==> src/rtl/mips_instr_encoder.sv <==
// Packs MIPS instruction requests into 32-bit words and streams them to an
// instruction memory. Optional delay-slot NOP padding: MIPS_ENC_DELAY_SLOT_PAD_EN.
module mips_instr_encoder #(
  parameter int DEPTH = 64
) (
  input  logic        clk,
  input  logic        rst,
  input  logic        start,
  input  logic [31:0] base_addr,
  input  logic        req_valid,
  output logic        req_ready,
  input  logic [2:0]  req_kind,
  input  logic [4:0]  req_rs,
  input  logic [4:0]  req_rt,
  input  logic [4:0]  req_rd,
  input  logic [5:0]  req_funct,
  input  logic [15:0] req_imm,
  input  logic [25:0] req_target,
  input  logic        req_last,
  output logic        imem_we,
  output logic [31:0] imem_addr,
  output logic [31:0] imem_wdata,
  output logic        busy,
  output logic        done,
  output logic        err,
  output logic [7:0]  count,
  output logic [1:0]  dbg_state
);

  typedef enum logic [1:0] {
    S_IDLE  = 2'd0,
    S_RUN   = 2'd1,
    S_DONE  = 2'd2,
    S_ERROR = 2'd3
  } state_t;

  localparam logic [2:0] KIND_R    = 3'd0;
  localparam logic [2:0] KIND_LW   = 3'd1;
  localparam logic [2:0] KIND_SW   = 3'd2;
  localparam logic [2:0] KIND_BEQ  = 3'd3;
  localparam logic [2:0] KIND_BNE  = 3'd4;
  localparam logic [2:0] KIND_J    = 3'd5;
  localparam logic [2:0] KIND_ADDI = 3'd6;
  localparam logic [2:0] KIND_ANDI = 3'd7;

  localparam logic [8:0] DEPTH_W = 9'(DEPTH);

`ifdef MIPS_ENC_DELAY_SLOT_PAD_EN
  localparam bit PAD_EN = 1'b1;
`else
  localparam bit PAD_EN = 1'b0;
`endif

  state_t      state_q, state_d;
  logic [31:0] addr_q, addr_d;
  logic [7:0]  count_q, count_d;
  logic        we_q, we_d;
  logic [31:0] wdata_q, wdata_d;
  logic        pad_q, pad_d;
  logic        last_q, last_d;

  logic [31:0] enc_word;
  logic [5:0]  opcode;
  logic        is_branch;
  logic [8:0]  used_words;
  logic        ready;
  logic        accept;

  // Opcode and field packing for the requested kind.
  always_comb begin
    opcode    = 6'b000000;
    is_branch = 1'b0;
    case (req_kind)
      KIND_R:    opcode = 6'b000000;
      KIND_LW:   opcode = 6'b100011;
      KIND_SW:   opcode = 6'b101011;
      KIND_BEQ:  begin opcode = 6'b000100; is_branch = 1'b1; end
      KIND_BNE:  begin opcode = 6'b000101; is_branch = 1'b1; end
      KIND_J:    begin opcode = 6'b000010; is_branch = 1'b1; end
      KIND_ADDI: opcode = 6'b001000;
      KIND_ANDI: opcode = 6'b001100;
      default:   opcode = 6'b000000;
    endcase
  end

  always_comb begin
    enc_word = 32'h0;
    case (req_kind)
      KIND_R:  enc_word = {opcode, req_rs, req_rt, req_rd, 5'b00000, req_funct};
      KIND_J:  enc_word = {opcode, req_target};
      default: enc_word = {opcode, req_rs, req_rt, req_imm};
    endcase
  end

  // Words committed plus the one (or the pending NOP) still in flight.
  assign used_words = {1'b0, count_q} + {8'd0, we_q} + {8'd0, pad_q};

  // Handshake: a request transfers on a rising edge only when req_valid and
  // req_ready are both high; the encoded word is written in the next cycle.
  always_comb begin
    ready = 1'b0;
    if (state_q == S_RUN && !pad_q && used_words < DEPTH_W) begin
      if (PAD_EN && is_branch) ready = (used_words + 9'd2) <= DEPTH_W;
      else                     ready = 1'b1;
    end
  end

  assign accept = req_valid && ready;

  always_comb begin
    state_d = state_q;
    addr_d  = addr_q;
    count_d = count_q;
    we_d    = 1'b0;
    wdata_d = wdata_q;
    pad_d   = 1'b0;
    last_d  = last_q;

    // A write happening this cycle retires on the coming edge.
    if (we_q) begin
      addr_d  = addr_q + 32'd4;
      count_d = count_q + 8'd1;
    end

    case (state_q)
      S_IDLE: begin
        if (start) begin
          state_d = S_RUN;
          addr_d  = base_addr & 32'hFFFF_FFFC;
          count_d = 8'd0;
          last_d  = 1'b0;
        end
      end
      S_RUN: begin
        if (pad_q) begin
          we_d    = 1'b1;
          wdata_d = 32'h0000_0000;
          if (last_q) state_d = S_DONE;
        end else if (accept) begin
          we_d    = 1'b1;
          wdata_d = enc_word;
          pad_d   = PAD_EN && is_branch;
          last_d  = req_last;
          if (req_last && !(PAD_EN && is_branch)) state_d = S_DONE;
        end else if (req_valid && used_words == DEPTH_W) begin
          state_d = S_ERROR;
        end
      end
      S_DONE:  state_d = S_IDLE;
      S_ERROR: state_d = S_ERROR;
      default: state_d = S_IDLE;
    endcase
  end

  always_ff @(posedge clk) begin
    if (rst) begin
      state_q <= S_IDLE;
      addr_q  <= 32'h0;
      count_q <= 8'd0;
      we_q    <= 1'b0;
      wdata_q <= 32'h0;
      pad_q   <= 1'b0;
      last_q  <= 1'b0;
    end else begin
      state_q <= state_d;
      addr_q  <= addr_d;
      count_q <= count_d;
      we_q    <= we_d;
      wdata_q <= wdata_d;
      pad_q   <= pad_d;
      last_q  <= last_d;
    end
  end

  assign req_ready  = ready;
  assign imem_we    = we_q;
  assign imem_addr  = addr_q;
  assign imem_wdata = wdata_q;
  assign busy       = (state_q == S_RUN) || (state_q == S_DONE);
  assign done       = (state_q == S_DONE);
  assign err        = (state_q == S_ERROR);
  assign count      = count_q;
  assign dbg_state  = state_q;

endmodule

==> config.mk <==
export PLATFORM = asap7
export DESIGN_NAME = mips_instr_encoder
export DESIGN_NICKNAME = d
export VERILOG_FILES = /design/src/rtl/mips_instr_encoder.sv
export SDC_FILE = /design/constraint.sdc
export NUM_CORES = 1
export LEC_CHECK = 0
export BUFFER_PORTS_ARGS = -buffer_cell BUFx2_ASAP7_75t_R
export CELL_PAD_IN_SITES_DETAIL_PLACEMENT = 1
export CELL_PAD_IN_SITES_GLOBAL_PLACEMENT = 1
export CORE_MARGIN = 2
export CORE_UTILIZATION = 34
export CORNER = WC
export CTS_BUF_LIST = BUFx8_ASAP7_75t_R
export DETAILED_ROUTE_END_ITERATION = 10
export MAX_ROUTING_LAYER = M5
export PLACE_DENSITY_LB_ADDON = 0.1
export REMOVE_ABC_BUFFERS = 1
export SLEW_MARGIN = 20
export SYNTH_ARGS = -nofsm -noshare
export SYNTH_HDL_FRONTEND = slang
export SYNTH_SLANG_ARGS = --single-unit
==> constraint.sdc <==
# times in ps, capacitances in fF
create_clock -name clk -period 715 [get_ports clk]
set_clock_uncertainty 10 [all_clocks]
set_input_delay 107.25 -clock clk [delete_from_list [all_inputs] [get_ports clk]]
set_output_delay 107.25 -clock clk [all_outputs]
set_load 1 [all_outputs]
==> results of run 1 <==
## routing by layer
metal | wire length, um | up-vias | track usage (%)
M1 | - | 1976 | -
M2 | 647 | 2537 | 13.4
M3 | 733 | 300 | 12.3
M4 | 272 | 93 | 5.81
M5 | 99 | 0 | 3.00
M6 | 0 | 0 | -
M7 | 0 | - | -
## cell families after synthesis
logic type | Yosys count
buf+inv | 156
simple gates | 147
compound gates | 124
flops | 72
xor+xnor | 12
other cells | 1
## power groups by stage
stage | Sequential (mW) | Combinational [mW] | Clock, mW
2_1_floorplan | 0.111 | 0.0282 | 0
3_3_place_gp | 0.111 | 0.0478 | 0
3_5_place_dp | 0.112 | 0.0482 | 0
4_1_cts | 0.109 | 0.0484 | 0.0815
5_1_grt | 0.109 | 0.0515 | 0.0844
6_report | 0.108 | 0.0482 | 0.0798
## flip-flops by register name, indices dropped and copies added (netlist names)
name	cells
imem_we	1
dbg_state	2
imem_addr	30
imem_wdata	31
count	8
## cell usage after synthesis
library cell	number	area share (%)
AND4x2	1	0.19
NAND3x1	1	0.26
AOI211x1	13	3.7
NAND2x1	35	5.0
NOR3x1	2	0.53
OR3x2	1	0.17
AND3x2	1	0.17
AND4x1	4	0.67
AOI21x1	5	0.96
OA21x2	8	1.3
OR3x1	24	3.4
AO221x1	6	1.4
AO32x1	11	2.1
XOR2x2	3	0.79
AND2x2	20	2.9
INVx1	91	6.5
AO21x1	21	3.0
OR2x4	1	0.19
OA211x2	34	6.5
BUFx6f	3	0.72
BUFx3	7	1.0
AND3x1	19	2.7
OR5x1	2	0.38
BUFx2	55	6.6
OR2x2	9	1.3
OAI21x1	11	2.1
OR5x2	4	0.86
AO22x1	12	2.6
OA31x2	3	1.1
TIELOx1	1	0.072
AND5x1	5	0.96
OR4x2	3	0.57
DFFHQNx1	72	34
XNOR2x2	9	2.4
OR4x1	6	1.0
NOR2x1	9	1.3
## cell type report
| cell class | instances | area [um^2] | area share (%) |
|---|---|---|---|
| clock buffers | 12 | 2.10 | 2.80 |
| clock inverters | 4 | 0.233 | 0.311 |
| inverters | 91 | 3.99 | 5.33 |
| multi-input cells | 283 | 30.9 | 41.2 |
| flip-flops and latches | 72 | 21.0 | 28.0 |
| well taps | 96 | 2.80 | 3.73 |
| tie cells | 3 | 0.131 | 0.175 |
| repair buffers | 186 | 13.9 | 18.5 |
## per-stage QoR
step	utilization [%]	area, um^2	instances	worst slack [ps]	total power [mW]
floorplan	-	56.0	449	34.9	0.139
finish	43.5	75.0	747	154	0.236
detailed placement	41.9	72.1	727	164	0.160
global placement	41.9	72.1	727	166	0.159
global route	43.5	75.0	747	140	0.245
CTS	43.2	74.4	743	149	0.238
## worst max path at each step
| stage | start | endpoint | cells past startpoint |
|---|---|---|---|
| after global placement | count[0]$_SDFF_PP0_ | dbg_state[1]$_SDFFE_PP0P_ | 6 |
| after detailed placement | count[0]$_SDFF_PP0_ | dbg_state[1]$_SDFFE_PP0P_ | 6 |
| after CTS | count[0]$_SDFF_PP0_ | req_ready | 4 |
| after global routing | count[0]$_SDFF_PP0_ | req_ready | 4 |
| after floorplan | imem_we$_SDFF_PP0_ | dbg_state[1]$_SDFFE_PP0P_ | 5 |
| final | count[0]$_SDFF_PP0_ | req_ready | 4 |
## critical path, delay by kind of cell, from the launching register on
kind	cells	cell delay (ps)
flip-flops	1	105
buffers and inverters	1	31
AND/OR/NAND/NOR	3	233
==> reports/metrics.cfg, run 1 <==
[yosys]
ys_types=36
synthXorXnorAreaFrac_pct=3.16
synth-simple-area-share_pct=22.6
avgSynthCellArea_um2=0.119
synth_seq_cells=72
synth_fa_ha_area_share_pct=0
yosys_warnings=1
synth_comb_area_leader=compound AO/OA/AOI/OAI gates
synth_compound_area_share_pct=24.9
seq_area_frac_synth_pct=34.5
syn-instance-count=512
syn-cell-area_um2=60.9

[worst_setup_path]
crit_chain=OR5x2, OR3x1, AND2x2, BUFx2
cp.arrival_ps=444
reg2reg_slack_ps=167
cp_max_fo=7
path_class=reg2out
start_kind=register
r2r_start=count[0]$_SDFF_PP0_
endpoint_kind=output port
rr_worst_depth=6
worstPathRequired_ps=598
slowest_stage=DFFHQNx1
max_stage_delay_ps=105
r2r_end=dbg_state[1]$_SDFFE_PP0P_

[die]
dieWidth_um=17.4
pin_count=182
core_area_um2=172
fp.dieH_um=17.4
rows=48
die-area_um2=302
start_util_pct=35.4

[route]
vias=4906
dr.pass1.iters=4
drt_iter0_markers=85
avgViaCountPerCell=6.57
drc_errors=0
drt_wl_total_um=1750
drt-wirelength-per-cell_um=2.35
ant_nets=0

[cells_and_area]
nets=749
final_common_cell=BUFx2
fill_cells=1187
area_delta_synth_final_pct=23.0
n_antenna_cell=0
layout-drive-gt1-share_pct=45.8
mostFrequentLayoutCells=181 x BUFx2, 92 x INVx1, 72 x DFFHQNx1

[clocking]
cts_tree=done
htreeDepth=3
clkTransAtPathRegs_ps=22
cts_buffers=9
cts.sinks=72
cts-root-buf=BUFx8
clock_path_buffers=2
holdBufCountCts=0
postCtsSetupBuffers=0
cts.repair.resized=0
insertion_delay_ps=76

[sta]
worst_hold_slack_ps=53.1
tightest_slew_ps=219
maxSlewViolCount=0
rsz0062_at_grt=false
slew-limit-headroom_pct=31.5
layout_min_cycle_time_ps=561
post-route-period-util_pct=78.5
setup_tns_ps=0
fmax_mhz=1780
hold_viol=0
setup_viol=0

[worst_hold_path]
worstHoldPathCells=2
min_to=imem_addr[30]$_SDFF_PP0_
worstHoldPathType=in2reg
worstHoldStart=base_addr[30]

[global_routing]
grt_pass1_vias=5082
globalRouteOverflowTotal=0
grt_usage_pct=9.06
grt_max_degree=50
grt_pass1_wl_um=2670

[run]
maxCapViolCount=0

[power]
peakVddDrop_uv=902
p_leak_nw=942
p_clk_share_pct=33.7
powerDensity_mw_per_mm2=3150
p_seq_share_pct=45.9
p_sw_share_pct=25.8
power.combinational.fraction_pct=20.4
power.switching_mw=0.0609
internal_power_mw=0.175

[placed_design]
hpwl_um=1370
place_congestion=0.602
io_buffers=176

[run_status]
status=finished, final reports clean

(Power assumes the default switching activity.)
==> run 2, diff against run 1 <==
ABC_AREA = 1   (was unset)
clock period = 460 ps   (was 715 ps; I/O delays follow)
==> reports/metrics.cfg, run 2 <==
[die]
fp.dieH_um=17.8  ; was 17.4 um
pin_count=182  ; unchanged
die-area_um2=318  ; was 302 um^2
start_util_pct=35.0  ; was 35.4%
dieWidth_um=17.8  ; was 17.4 um
core_area_um2=186  ; was 172 um^2
rows=50  ; was 48

[route]
drt_iter0_markers=79  ; was 85
vias=5139  ; was 4906
drt-wirelength-per-cell_um=2.22  ; was 2.35 um
drc_errors=0  ; unchanged
drt_wl_total_um=1790  ; was 1750 um
avgViaCountPerCell=6.38  ; was 6.57
ant_nets=0  ; unchanged
dr.pass1.iters=2  ; was 4

[clocking]
clock_path_buffers=2  ; unchanged
cts_tree=done  ; unchanged
cts-root-buf=BUFx8  ; unchanged
cts.sinks=72  ; unchanged
insertion_delay_ps=76  ; about the same
cts_buffers=9  ; unchanged
clkTransAtPathRegs_ps=24  ; was 22 ps
htreeDepth=3  ; unchanged

[yosys]
yosys.cell_count.top_type=INVx1  ; unchanged
ys_types=37  ; was 36
yosys_most_used_dff=DFFHQNx1  ; unchanged
synth_top_area_share_pct=32.3  ; was 34.5%
avgSynthCellArea_um2=0.126  ; was 0.119 um^2
syn-instance-count=518  ; was 512
seq_area_frac_synth_pct=32.3  ; was 34.5%
syn-cell-area_um2=65.0  ; was 60.9 um^2
synth_commonest_cells=82 x INVx1, 72 x DFFHQNx1, 53 x AOI21x1, 52 x OA21x2, 29 x NOR2x1  ; was 91 x INVx1, 72 x DFFHQNx1, 55 x BUFx2, 35 x NAND2x1, 34 x OA211x2
synth_seq_cells=72  ; unchanged
synthTopCellsByArea=DFFHQNx1 32%, AOI21x1 9.5%, OA21x2 8.2%, INVx1 5.5%, XOR2x2 4.4%  ; was DFFHQNx1 34%, BUFx2 6.6%, INVx1 6.5%, OA211x2 6.5%, NAND2x1 5.0%
synth_top_area_cell=DFFHQNx1  ; unchanged
yosys_warnings=1  ; unchanged
async_reset_ff_share_pct=0  ; unchanged

[cells_and_area]
layout-drive-gt1-share_pct=48.4  ; was 45.8%
largest_register_ff_count=31  ; unchanged
nets=806  ; was 749
mostFrequentLayoutCells=200 x BUFx2, 82 x INVx1, 71 x DFFHQNx1  ; was 181 x BUFx2, 92 x INVx1, 72 x DFFHQNx1
final_common_cell=BUFx2  ; unchanged
area_delta_synth_final_pct=26.7  ; was 23.0%
n_antenna_cell=0  ; unchanged

[power]
p_leak_nw=1010  ; was 942 nW
powerDensity_mw_per_mm2=4790  ; was 3150 mW/mm^2
peakVddDrop_uv=1610  ; was 902 uV

[sta]
maxSlewViolCount=0  ; unchanged
setup_ws_ps=19.7  ; was 154 ps
fmax_mhz=2270
setup_tns_ps=0  ; unchanged
setup_viol=0  ; unchanged
rsz0062_at_grt=false  ; unchanged
layout_min_cycle_time_ps=440
post-route-period-util_pct=95.7
tightest_slew_ps=155  ; was 219 ps
slew-limit-headroom_pct=51.7  ; was 31.5%
hold_viol=0  ; unchanged

[worst_hold_path]
worstHoldPathCells=3  ; was 2
worstHoldStart=base_addr[31]  ; was base_addr[30]
min_to=imem_addr[31]$_SDFF_PP0_  ; was imem_addr[30]$_SDFF_PP0_
worstHoldPathType=in2reg  ; unchanged

[worst_setup_path]
path_class=reg2out  ; unchanged
cp_max_fo=4  ; was 7
reg2reg_slack_ps=24  ; was 167 ps
start_kind=register  ; unchanged
r2r_end=imem_addr[23]$_SDFF_PP0_  ; was dbg_state[1]$_SDFFE_PP0P_
r2r_start=imem_we$_SDFF_PP0_  ; was count[0]$_SDFF_PP0_
cp.arrival_ps=361  ; was 444 ps
crit_path_start=imem_we$_SDFF_PP0_  ; was count[0]$_SDFF_PP0_
rr_worst_depth=6  ; unchanged
endpoint_kind=output port  ; unchanged
worstPathRequired_ps=381  ; was 598 ps

[global_routing]
grt_pass1_wl_um=2750  ; was 2670 um
globalRouteOverflowTotal=0  ; unchanged
grt_max_degree=22  ; was 50
grt_pass1_vias=5198  ; was 5082
grt_usage_pct=8.88  ; was 9.06%

[placed_design]
place_congestion=0.600  ; was 0.602
post-place-ws_ps=7.01  ; was 164 ps
hpwl_um=1480  ; was 1370 um
io_buffers=176  ; unchanged

[run]
maxCapViolCount=0  ; unchanged

[run_status]
status=finished, final reports clean  ; unchanged

-- run 2: cell count changes after synthesis, moves of 10 or more --
cell / before / now
OA21x2: 8 / 52
AO32x1: 11 / 1
NOR2x1: 9 / 29
NAND2x1: 35 / 17
AOI21x1: 5 / 53
AOI211x1: 13 / 2
OAI21x1: 11 / 24
BUFx2: 55 / 23
XOR2x2: 3 / 18
OR3x1: 24 / 5
OA211x2: 34 / 0
-- run 2: critical path, stage by stage, from the launching register on --
cell,delay (ps)
DFFHQNx2,120
NOR3x2,37
NAND2x2,28
NAND3x2,31
NOR2x1,29
BUFx2,38
-- run 2: worst max path at each step --
stage / cells after the start / to / slack, ps
after floorplan: 4 / imem_addr[11]$_SDFF_PP0_ / -159
after global placement: 6 / imem_wdata[28]$_SDFFE_PP0P_ / 11
after detailed placement: 6 / imem_wdata[28]$_SDFFE_PP0P_ / 7
after CTS: 6 / req_ready / 4
after global routing: 5 / req_ready / 5
final: 5 / req_ready / 20
-- run 2: repair_timing --
action	in CTS	in global routing
cloned	0	0
setup buffers	0	6
pin swaps	0	1
gates resized for setup	1	0
hold buffers	0	0
setup endpoints to repair	1	1
-- run 2: metal layers --
metal / vias up / GRT usage [%] / wire length, um
M1: 2072 / - / -
M2: 2694 / 13.3 / 667
M3: 289 / 11.5 / 717
M4: 84 / 6.01 / 295
M5: 0 / 3.15 / 110
M6: 0 / - / 0
M7: - / - / 0
-- run 2: final cells by class --
| class | instances | area, um^2 |
|---|---|---|
| fillers | 1254 | 104 |
| multi-input cells | 325 | 37.1 |
| flip-flops and latches | 72 | 21.0 |
| repair buffers | 203 | 15.0 |
| inverters | 89 | 4.05 |
| well taps | 100 | 2.92 |
| clock buffers | 12 | 2.10 |
| tie cells | 3 | 0.131 |
| clock inverters | 2 | 0.0875 |
-- run 2: logic make-up (layout without fill, tap and decap cells) --
group	after synthesis	count (layout)	synth area share, %
XOR/XNOR	19	19	4.69
buffers and inverters	120	306	10.6
flip-flops	72	72	32.3
AND/OR/NAND/NOR	131	131	21.7
other	1	3	0.0672
AO/OA/AOI/OAI	175	175	30.7
-- run 2: power breakdown --
group | switching [mW] | total [mW] | internal (mW)
Combinational | 0.0501 | 0.102 | 0.0506
Sequential | 0.00831 | 0.172 | 0.164
Clock | 0.0511 | 0.121 | 0.0695
-- run 2: through the flow --
step,power (mW),instance area (um^2),hold WS [ps],cells,util (%)
finish,0.394,82.4,13.9,806,44.3
global route,0.409,82.4,11.6,806,44.3
CTS,0.398,82.0,12.2,800,44.1
detailed placement,0.280,79.8,76.9,786,42.9
global placement,0.279,79.8,77.5,786,42.9
floorplan,0.242,62.3,52.0,489,-
==> run 3, diff against run 2 <==
BUFFER_PORTS_ARGS = unset   (was -buffer_cell BUFx2_ASAP7_75t_R)
CORE_MARGIN = unset   (was 2)
DONT_BUFFER_PORTS = 1   (was unset)
==> reports/metrics.cfg, run 3 (synthesis results as in run 2) <==
[run_status]
status=finished, final reports clean  ; unchanged

[route]
drt_iter0_markers=71  ; was 79
avgViaCountPerCell=6.86  ; was 6.38
drt-wirelength-per-cell_um=2.31  ; was 2.22 um
vias=4550  ; was 5139
drc_errors=0  ; unchanged
dr.pass1.iters=2  ; unchanged
ant_nets=0  ; unchanged
drt_wl_total_um=1530  ; was 1790 um

[die]
dieWidth_um=15.8  ; was 17.8 um
pin_count=182  ; unchanged
rows=50  ; unchanged
core_area_um2=186  ; unchanged
fp.dieH_um=15.8  ; was 17.8 um
die-area_um2=251  ; was 318 um^2
start_util_pct=35.0  ; unchanged

[power]
peakVddDrop_uv=1210  ; was 1610 uV
powerDensity_mw_per_mm2=5100  ; was 4790 mW/mm^2
p_leak_nw=816  ; was 1010 nW

[sta]
hold_viol=0  ; unchanged
worst_hold_slack_ps=4.53  ; was 13.9 ps
maxSlewViolCount=0  ; unchanged
fmax_mhz=2260  ; was 2270 MHz
layout_min_cycle_time_ps=442  ; was 440 ps
slew-limit-headroom_pct=54.6  ; was 51.7%
rsz0062_at_grt=false  ; unchanged
tightest_slew_ps=145  ; was 155 ps
setup_viol=0  ; unchanged
setup_tns_ps=0  ; unchanged
post-route-period-util_pct=96.1  ; was 95.7%
setup_ws_ps=17.9  ; was 19.7 ps

[placed_design]
place_congestion=0.618  ; was 0.600
io_buffers=0  ; was 176
post-place-ws_ps=8.20  ; was 7.01 ps
hpwl_um=1190  ; was 1480 um
dpl_cell_area_um2=67.0  ; was 79.8 um^2

[clocking]
htreeDepth=3  ; unchanged
clock_path_buffers=2  ; unchanged
cts_tree=done  ; unchanged
postCtsSetupBuffers=0  ; unchanged
clkTransAtPathRegs_ps=24  ; about the same
cts_buffers=9  ; unchanged
cts.sinks=72  ; unchanged
insertion_delay_ps=76  ; about the same
cts-root-buf=BUFx8  ; unchanged

[global_routing]
gr-usage-m2_pct=17.1  ; was 13.3%
grt_util_m3_pct=13.0  ; was 11.5%
grt_max_degree=22  ; unchanged
grt_usage_pct=9.80  ; was 8.88%
busiest_layer=M2  ; unchanged
grt_use_m4_pct=4.31  ; was 6.01%
grt_pass1_wl_um=2350  ; was 2750 um
globalRouteOverflowTotal=0  ; unchanged
grt_pass1_vias=4659  ; was 5198

[cells_and_area]
postLayoutCellArea_um2=71.8  ; was 82.4 um^2
n_antenna_cell=0  ; unchanged
layout-drive-gt1-share_pct=35.5  ; was 48.4%
final_common_cell=INVx1  ; was BUFx2
fin_util_pct=38.6  ; was 44.3%
largest_register_ff_count=31  ; unchanged
nets=661  ; was 806
area_delta_synth_final_pct=10.4  ; was 26.7%
fill_cells=1152  ; was 1254
mostFrequentLayoutCells=81 x INVx1, 71 x DFFHQNx1, 53 x AOI21x1  ; was 200 x BUFx2, 82 x INVx1, 71 x DFFHQNx1

[worst_setup_path]
cp_max_fo=8  ; was 4
r2r_end=imem_addr[23]$_SDFF_PP0_  ; unchanged
reg2reg_slack_ps=18  ; was 24 ps
endpoint_kind=register  ; was output port
rr_worst_depth=6  ; unchanged
cp.arrival_ps=488  ; was 361 ps
start_kind=register  ; unchanged
r2r_start=imem_we$_SDFF_PP0_  ; unchanged
path_class=reg2reg  ; was reg2out
worstPathRequired_ps=505  ; was 381 ps

[worst_hold_path]
worstHoldPathCells=2  ; was 3
min_to=dbg_state[0]$_SDFFE_PP0P_  ; was imem_addr[31]$_SDFF_PP0_
worstHoldPathType=in2reg  ; unchanged
worstHoldStart=req_valid  ; was base_addr[31]

[run]
maxCapViolCount=0  ; unchanged

## run 3: cell type report
type                    count  area, um^2  area share [%]
clock buffers               9        1.57            2.19
clock inverters             7       0.467           0.649
inverters                  89        4.05            5.64
multi-input cells         325        37.1            51.7
flip-flops and latches     72        21.0            29.2
well taps                 100        2.92            4.06
tie cells                   3       0.131           0.183
repair buffers             58        4.55            6.33
## run 3: where the power goes
part           switching (mW)  internal [mW]  total (mW)  leakage, nW
registers             0.00851          0.164       0.172          196
logic                  0.0440         0.0364      0.0810          584
clock network          0.0567         0.0560       0.113         36.1
## run 3: layer usage
layer,routed length (um),vias to the layer above
M2,643,2408
M6,0,0
M7,0,-
M1,-,1785
M5,89,0
M3,619,272
M4,177,85
## run 3: per-stage QoR
step	cells	power [mW]
floorplan	489	0.242
CTS	663	0.371
detailed placement	609	0.253
finish	663	0.366
global route	663	0.381
global placement	609	0.253
## run 3: worst max-delay path by stage
stage	slack [ps]	from	to	cells after the start
after floorplan	-159	dbg_state[1]$_SDFFE_PP0P_	imem_addr[11]$_SDFF_PP0_	4
after global placement	12	imem_we$_SDFF_PP0_	imem_wdata[22]$_SDFFE_PP0P_	7
after detailed placement	8	imem_we$_SDFF_PP0_	imem_wdata[21]$_SDFFE_PP0P_	7
after CTS	6	imem_we$_SDFF_PP0_	imem_wdata[21]$_SDFFE_PP0P_	7
after global routing	0.2	imem_we$_SDFF_PP0_	imem_wdata[25]$_SDFFE_PP0P_	7
final	18	imem_we$_SDFF_PP0_	imem_addr[23]$_SDFF_PP0_	6
## run 3: critical path: stages, from the launching register on
cell	delay [ps]
DFFHQNx2	124
NOR2x2	33
AND3x4	53
AND4x2	94
NAND2x2	36
XOR2x2	50
AOI21x1	17
## run 3: repair_timing
action / CTS / global route
resized for setup: 0 / 1
hold endpoints to repair: 36 / 0
endpoints found under the setup margin: 0 / 26
hold buffers: 38 / 0
